[src/rtl/alu_uart_sequencer.sv]
// Frame sequencer between UART rx/tx and the ALU: loads A, B, OP from bytes,
// launches one transmit of the ALU result per frame. Ports: rx byte/strobe in,
// ALU result in, tx done in; ALU operands, tx byte/start, overrun, timeout out.
module alu_uart_sequencer #(
  parameter int NB_DATA    = 8,
  parameter int NB_OP      = 6,
  parameter int TIMEOUT    = 1_000_000,
  parameter int NB_TIMEOUT = 20
) (
  input  logic               i_clk,
  input  logic               i_reset,
  input  logic [NB_DATA-1:0] i_rx_data,
  input  logic               i_rx_done,
  input  logic [NB_DATA-1:0] i_alu_result,
  input  logic               i_tx_done,
  output logic [NB_DATA-1:0] o_data_a,
  output logic [NB_DATA-1:0] o_data_b,
  output logic [NB_OP-1:0]   o_op,
  output logic [NB_DATA-1:0] o_tx_data,
  output logic               o_tx_start,
  output logic               o_overrun,
  output logic               o_timeout
);

  typedef enum logic [2:0] {
    WAIT_A, WAIT_B, WAIT_OP, EXEC, WAIT_TX
  } state_t;

  localparam logic [NB_TIMEOUT-1:0] CNT_LAST =
    NB_TIMEOUT'(TIMEOUT - 1);

  state_t              state_q, state_d;
  logic [NB_DATA-1:0]  data_a_q, data_a_d;
  logic [NB_DATA-1:0]  data_b_q, data_b_d;
  logic [NB_OP-1:0]    op_q, op_d;
  logic [NB_DATA-1:0]  tx_data_q, tx_data_d;
  logic                tx_start_q, tx_start_d;
  logic                overrun_q, overrun_d;
  logic                timeout_q, timeout_d;
  logic [NB_TIMEOUT-1:0] cnt_q, cnt_d;
  logic                cnt_last;

  // A strobe on the terminal cycle takes priority over the abort.
  assign cnt_last = (cnt_q == CNT_LAST);

  always_ff @(posedge i_clk or posedge i_reset) begin
    if (i_reset) begin
      state_q    <= WAIT_A;
      data_a_q   <= '0;
      data_b_q   <= '0;
      op_q       <= '0;
      tx_data_q  <= '0;
      tx_start_q <= 1'b0;
      overrun_q  <= 1'b0;
      timeout_q  <= 1'b0;
      cnt_q      <= '0;
    end else begin
      state_q    <= state_d;
      data_a_q   <= data_a_d;
      data_b_q   <= data_b_d;
      op_q       <= op_d;
      tx_data_q  <= tx_data_d;
      tx_start_q <= tx_start_d;
      overrun_q  <= overrun_d;
      timeout_q  <= timeout_d;
      cnt_q      <= cnt_d;
    end
  end

  always_comb begin
    state_d = state_q;
    unique case (state_q)
      WAIT_A:  if (i_rx_done) state_d = WAIT_B;
      WAIT_B: begin
        if (i_rx_done)     state_d = WAIT_OP;
        else if (cnt_last) state_d = WAIT_A;
      end
      WAIT_OP: begin
        if (i_rx_done)     state_d = EXEC;
        else if (cnt_last) state_d = WAIT_A;
      end
      EXEC:    state_d = WAIT_TX;
      // The done strobe is only honoured once the request pulse is gone.
      WAIT_TX: if (i_tx_done && !tx_start_q) state_d = WAIT_A;
      default: state_d = WAIT_A;
    endcase
  end

  always_comb begin
    data_a_d   = data_a_q;
    data_b_d   = data_b_q;
    op_d       = op_q;
    tx_data_d  = tx_data_q;
    tx_start_d = 1'b0;
    overrun_d  = overrun_q;
    timeout_d  = 1'b0;
    cnt_d      = '0;
    unique case (state_q)
      WAIT_A: begin
        if (i_rx_done) data_a_d = i_rx_data;
      end
      WAIT_B: begin
        if (i_rx_done)     data_b_d  = i_rx_data;
        else if (cnt_last) timeout_d = 1'b1;
        else               cnt_d     = cnt_q + 1'b1;
      end
      WAIT_OP: begin
        if (i_rx_done)     op_d      = i_rx_data[NB_OP-1:0];
        else if (cnt_last) timeout_d = 1'b1;
        else               cnt_d     = cnt_q + 1'b1;
      end
      EXEC: begin
        tx_data_d  = i_alu_result;
        tx_start_d = 1'b1;
        if (i_rx_done) overrun_d = 1'b1;
      end
      WAIT_TX: begin
        if (i_rx_done) overrun_d = 1'b1;
      end
      default: ;
    endcase
  end

  assign o_data_a   = data_a_q;
  assign o_data_b   = data_b_q;
  assign o_op       = op_q;
  assign o_tx_data  = tx_data_q;
  assign o_tx_start = tx_start_q;
  assign o_overrun  = overrun_q;
  assign o_timeout  = timeout_q;

endmodule

[config.mk]
export PLATFORM = ihp-sg13g2
export DESIGN_NAME = alu_uart_sequencer
export DESIGN_NICKNAME = d
export VERILOG_FILES = /design/src/rtl/alu_uart_sequencer.sv
export SDC_FILE = /design/constraint.sdc
export NUM_CORES = 1
export LEC_CHECK = 0
export CAP_MARGIN = 0
export CORE_MARGIN = 20
export CORE_UTILIZATION = 29
export CTS_CLUSTER_DIAMETER = 120
export DETAILED_ROUTE_END_ITERATION = 8
export DONT_BUFFER_PORTS = 1
export GPL_ROUTABILITY_DRIVEN = 0
export GPL_TIMING_DRIVEN = 0
export SYNTH_ARGS = -nofsm -noshare
export SYNTH_HDL_FRONTEND = slang
export SYNTH_SLANG_ARGS = --single-unit
[constraint.sdc]
create_clock -name i_clk -period 2.5 [get_ports i_clk]
set_clock_uncertainty 0.1 [all_clocks]
set_input_delay 0.75 -clock i_clk [delete_from_list [all_inputs] [get_ports i_clk]]
set_output_delay 0.75 -clock i_clk [all_outputs]
set_load 0.05 [all_outputs]
==> results.json, run 1 <==
{
  "synth_area_per_cell_sq_um": 22.9,
  "worst_path_most_repeated_cell": "nand4_1",
  "grt_pass1_vias": 1460,
  "drc": 0,
  "yosysTopAreaCellShare_pct": 64.1,
  "arrival_ns": 1.63,
  "setup_viol_count_final": 0,
  "nWellTaps": 0,
  "p_int_mw": 1.95,
  "cts_resized": 0,
  "pre_cts_ws_ns": 0.693,
  "synth.area.top_cells": "dfrbpq_1, mux2_1, nor2_1",
  "status": "completed",
  "clockBufferDepth": 2,
  "min_from": "cnt_q[0]",
  "drv_cap": 0,
  "leakage_nw": 625,
  "place.detailed.hpwl_mm": 5.16,
  "drt_iter0_markers": 37,
  "worst_pin_slew_ns": 0.546,
  "p_comb_share_pct": 12.3,
  "layout.nets": 230,
  "p_clk_share_pct": 11.3,
  "hp-class": "flop to flop",
  "synth-seq-area-share_pct": 64.1,
  "core_area_sq_um": 14200,
  "finalMaxSlewViolations": 0,
  "grt_usage_pct": 3.60,
  "r2r_start": "cnt_q[0]",
  "setup_ws_ns": 0.881,
  "synth_common_cells": "dfrbpq_1, mux2_1, nor2_1, xnor2_1, xor2_1",
  "period_share_pct": 64.8,
  "place_inst": 199,
  "fp.dieW_microns": 161,
  "cts_tree": "built",
  "drv_fanout": 0,
  "diodes": 0,
  "p_sw_mw": 0.870,
  "synth_top_area_cell": "dfrbpq_1",
  "fillers": 904,
  "antenna_left": 0,
  "dpl-instance-area_sq_um": 4370,
  "pin_count": 53,
  "synth_most_common_cell": "dfrbpq_1",
  "clkSinkCount": 56,
  "critPathKind": "flop to flop",
  "hold_viol_final": 0,
  "synthToLayoutAreaGrowth_pct": 5.09,
  "fin_crit_ns": 1.62,
  "grt_max_degree": 9,
  "port_buffers": 0,
  "final_cell_area_sq_um": 4500,
  "grt_pass1_wl_mm": 10.3,
  "cts-root-buf": "buf_4",
  "ys_types": 21,
  "ctsHtreeMaxLevel": 3,
  "setup_tns_ns": 0,
  "cts_made_buffers": 9,
  "worst_path_largest_cell_delay_ns": 0.40,
  "antenna_found_initial": 0,
  "via_per_inst": 6.54,
  "ys_seq_elements": 56,
  "synth_area_sq_um": 4280,
  "num_vias": 1361,
  "wl_mm": 6.79,
  "start_util_pct": 30.2,
  "worst-path-max-fanout": 6,
  "cp-start-kind": "flop",
  "multi_input_area_sq_um": 1460,
  "max-vdd-ir-drop_v": 0.00393,
  "postCtsSetupBuffers": 0,
  "drt-wirelength-per-cell_microns": 32.6,
  "maxSlewHeadroom_pct": 78.2,
  "synth_flop_cell": "dfrbpq_1",
  "syn_nets": 207,
  "dr.pass1.iters": 4,
  "rsz0062_at_grt": "false",
  "total_power_mw": 2.82,
  "path_clk_slew_ns": 0.05,
  "final_util_pct": 31.7,
  "cp-startpoint": "cnt_q[0]",
  "drive_above_1_share_pct": 5.77,
  "yosys_warnings": 1,
  "die_y_microns": 161,
  "ctsHoldBuffers": 0,
  "hold_ws_ns": 0.222,
  "cp-end-kind": "flop",
  "cp_slowest_cell": "nand4_1",
  "rows": 31,
  "seq_area_sq_um": 2740,
  "insertion_delay_ns": 0.23,
  "required_ns": 2.51,
  "crit_chain": "nand4_1, nor2_1, nand4_1, o21ai_1, nand2_1",
  "seq_power_share_pct": 76.4,
  "swShare_pct": 30.8,
  "stdcell_count": 208,
  "dieArea_sq_um": 26100,
  "pwr_density_cell_nw_per_um2": 627,
  "grt-ovfl-total": 0,
  "fmax_mhz": 617,
  "synth_cells": 187
}
[area by class of cell]
| cell class | instances | share of cell area (%) |
|---|---|---|
| plain buffers | 5 | 0.807 |
| inverters | 8 | 0.969 |
| clock buffers | 9 | 2.91 |
| multi-input cells | 118 | 32.4 |
| flip-flops and latches | 56 | 61.0 |
| repair buffers | 12 | 1.94 |
[kinds of logic (layout without fill, tap and decap cells)]
| kind of cell | after synthesis | count (layout) | share of synthesized area (%) |
|---|---|---|---|
| muxes | 30 | 30 | 12.7 |
| and+or+nand+nor | 64 | 64 | 13.6 |
| AOI/OAI and AO/OA | 4 | 4 | 0.933 |
| buffers and inverters | 13 | 34 | 1.87 |
| xor gates and xnor gates | 20 | 20 | 6.79 |
| DFF | 56 | 56 | 64.1 |
[registers in the layout, indices dropped and copies added, names as in the netlist]
| register | count |
|---|---|
| o_tx_start | 1 |
| state_q | 3 |
| o_op | 6 |
| o_overrun | 1 |
| o_data_a | 8 |
| o_data_b | 8 |
| o_timeout | 1 |
| cnt_q | 20 |
| o_tx_data | 8 |
[worst max-delay path: cells and delay by family, from the launching register on]
kind	cells	cell delay, ns
AND/OR/NAND/NOR	4	1.00
flip-flops	1	0.24
AO/OA/AOI/OAI	1	0.16
[power by group through the flow]
stage	sequential, mW	clock [mW]	combinational [mW]
after floorplan	2.11	0	0.295
after global placement	2.19	0	0.334
after detailed placement	2.18	0	0.354
after CTS	2.17	0.331	0.351
after global routing	2.19	0.359	0.382
final	2.15	0.319	0.347
[per-layer routing]
metal / GRT usage (%) / wire length [microns]
Metal2: 8.03 / 3470
Metal4: 0 / 20
Metal3: 6.52 / 3290
Metal5: 0 / 0
[final timing paths]
| path | end | slack, ns | cells after the start |
|---|---|---|---|
| hold / removal | cnt_q[0] | 0.22 | 1 |
| hold reg to reg | cnt_q[0] | 0.22 | 1 |
| setup / recovery | state_q[1] | 0.88 | 5 |
| max in group asynchronous | o_tx_data[2] | 0.96 | 4 |
| setup reg to reg | state_q[1] | 0.88 | 5 |
| min in group asynchronous | o_op[1] | 0.72 | 2 |
[cells in the final DEF (no fill, tap or decap)]
master,count
buf_1,17
nor4_2,2
o21ai_1,2
a21o_1,1
nand3_1,8
nand2_1,8
a21oi_1,1
xor2_1,10
mux2_1,30
nor4_1,3
nand4_1,7
nand2b_1,3
inv_1,8
and2_1,1
nor2b_1,1
nand2b_2,1
nor3_1,2
dfrbpq_1,56
nand3b_1,3
xnor2_1,10
nor2_1,25
buf_4,9
Note: power is estimated with default switching activity, not from simulation.
==> inputs of run 2 (changes only) <==
ABC_AREA = 1   (was not set)
clock period = 1.6 ns   (was 2.5 ns; I/O delays follow)
==> run 2 against run 1 <==
Effect of this change:
- the run now ends with negative setup slack unresolved
- wire length up 26%
- first-iteration DRC count rose to 3.4 times the previous value
- combinational power up 68%
- utilization up 2.4 points
- power up 57%
- sequential power up 53%
- critical path depth up 15
- register-to-register slack worse by 1.1 ns
==> results.json, run 2 <==
{
  "drt-wirelength-per-cell_microns": 27.7,
  "maxSlewHeadroom_pct": 89.2,
  "cts_tree": "built",
  "insertion_delay_ns": 0.24,
  "crit_chain": "buf_1, buf_1, buf_1, buf_1, buf_1, buf_1, buf_1, buf_1, buf_1, buf_1, buf_1, buf_1, buf_1, buf_1, buf_1, buf_1, buf_1, buf_1, nor2_1, nor3_1",
  "arrival_ns": 1.79,
  "synth_flop_cell": "dfrbpq_1",
  "setup_ws_ns": -0.183,
  "metal3_usage_pct": 7.09,
  "pin_count": 53,
  "synth.area.top_cells": "dfrbpq_1, nor2_1, inv_1",
  "drt_iter0_markers": 124,
  "drv_cap": 0,
  "worstHoldPathCells": 1,
  "crit_buf_inv": 18,
  "fp.dieW_microns": 162,
  "dieArea_sq_um": 26300,
  "antenna_found_initial": 0,
  "worst_path_largest_cell_delay_ns": 0.21,
  "final_common_cell": "buf_1",
  "place_inst": 260,
  "finalMaxSlewViolations": 0,
  "pre_cts_ws_ns": -0.351,
  "core_area_sq_um": 14300,
  "grt_max_degree": 9,
  "metal4_usage_pct": 0,
  "violations": "negative setup slack",
  "synth_common_cells": "dfrbpq_1, inv_1, nor2_1, nand2_1",
  "required_ns": 1.61,
  "r2r_cells": 20,
  "cp_slowest_cell": "dfrbpq_1",
  "grt_usage_pct": 4.44,
  "cts-root-buf": "buf_4",
  "wl_mm": 8.53,
  "port_buffers": 0,
  "syn_nets": 265,
  "hold_viol_final": 0,
  "rr_endpoint": "cnt_q[1]",
  "synth-seq-area-share_pct": 63.3,
  "r2r_start": "cnt_q[1]",
  "final_util_pct": 34.1,
  "yosys_warnings": 1,
  "dr.pass1.iters": 4,
  "ys_types": 21,
  "fin_crit_ns": 1.78,
  "grt_pass1_wl_mm": 12.9,
  "period_share_pct": 111,
  "cp-end-kind": "flop",
  "synthToLayoutAreaGrowth_pct": 12.6,
  "critPathKind": "flop to flop",
  "regMostFlops": "cnt_q",
  "nWellTaps": 0,
  "grt_pass1_vias": 1845,
  "leakage_nw": 604,
  "drv_fanout": 0,
  "rows": 31,
  "min_from": "i_rx_done",
  "via_per_inst": 6.07,
  "clockBufferDepth": 2,
  "clkSinkCount": 56,
  "cts_made_buffers": 9,
  "holdPathEnd": "o_timeout",
  "setup_viol_count_final": 5,
  "die_y_microns": 162,
  "stdcell_count": 308,
  "status": "finished with violations",
  "cp-start-kind": "flop",
  "synth_area_per_cell_sq_um": 17.7,
  "grt-busiest-layer": "Metal2",
  "worst-path-max-fanout": 2,
  "antenna_left": 0,
  "hp-class": "input port to flop",
  "layout.nets": 323,
  "synth_cells": 245,
  "grt-ovfl-total": 0,
  "diodes": 0,
  "total_power_mw": 4.44,
  "fmax_mhz": 561,
  "num_vias": 1871,
  "start_util_pct": 30.3,
  "drive_above_1_share_pct": 8.12,
  "hold_ws_ns": 0.213,
  "synth_area_sq_um": 4330,
  "layout_common_cells": "buf_1, dfrbpq_1, nor2_1, inv_1, nand2_1",
  "synth_top_area_cell": "dfrbpq_1",
  "worst_path_most_repeated_cell": "buf_1",
  "reg2reg_slack_ns": -0.18,
  "synth_most_common_cell": "dfrbpq_1",
  "metal2_usage_pct": 11.2,
  "ctsHoldBuffers": 0,
  "ctsHtreeMaxLevel": 3,
  "drc": 0,
  "pwr_density_cell_nw_per_um2": 910,
  "rsz0062_at_grt": "true",
  "largest_reg_flops": 20,
  "worst_pin_slew_ns": 0.270,
  "path_clk_slew_ns": 0.06,
  "ys_seq_elements": 56,
  "cpLargestDelayFamily": "buffers and inverters",
  "yosysTopAreaCellShare_pct": 63.3,
  "max-vdd-ir-drop_v": 0.00626,
  "place.detailed.hpwl_mm": 6.17
}
run 2: cell count changes in the layout (fill, tap and decap cells not counted), sizes merged, moves of 10 or more:
| cell | before | now |
|---|---|---|
| nor3 | 2 | 24 |
| mux2 | 30 | 8 |
| buf | 26 | 70 |
| nand2 | 8 | 29 |
| o21ai | 2 | 20 |
| nor2 | 25 | 36 |
| xnor2 | 10 | 0 |
| inv | 8 | 37 |
| xor2 | 10 | 0 |
run 2: per-layer routing:
metal | vias to the layer above | wire, microns
Metal2 | 872 | 4600
Metal5 | - | 0
Metal3 | 32 | 3730
Metal1 | 967 | -
Metal4 | 0 | 204
run 2: cells by family after synthesis:
logic type / synth area share [%]
AOI/OAI and AO/OA: 5.95
buffers and inverters: 5.82
DFF: 63.3
muxes: 3.35
and+or+nand+nor: 21.5
run 2: cell type report:
| type | count | area [sq um] |
|---|---|---|
| Timing Repair Buffer | 47 | 343 |
| Clock buffer | 16 | 181 |
| Buffer | 7 | 50.8 |
| Fill cell | 927 | 9410 |
| Inverter | 37 | 209 |
| Sequential cell | 56 | 2750 |
| Multi-Input combinational cell | 145 | 1350 |
run 2: what timing repair did:
item                       in CTS  in global routing
setup endpoints to repair       6                  8
gates resized for setup         2                  5
setup buffers                  15                 24
pin swaps                       9                 10
run 2: stage by stage:
step	cell area [sq um]	setup TNS [ns]
3_3_place_gp	4330	-0.788
6_report	4880	-0.475
4_1_cts	4730	-0.807
3_5_place_dp	4440	-1.37
2_1_floorplan	4330	-0.0963
5_1_grt	4880	-1.44
run 2: how the worst max path moves through the flow:
stage	startpoint	to	cells after the start
global route	cnt_q[1]	cnt_q[1]	20
detailed placement	cnt_q[0]	cnt_q[18]	11
finish	cnt_q[1]	cnt_q[1]	20
floorplan	cnt_q[0]	cnt_q[18]	11
global placement	cnt_q[0]	cnt_q[18]	11
CTS	cnt_q[1]	cnt_q[18]	11
run 2: power breakdown:
group / switching [mW] / total, mW / internal (mW)
Clock: 0.306 / 0.564 / 0.257
Sequential: 0.818 / 3.29 / 2.47
Combinational: 0.329 / 0.584 / 0.255
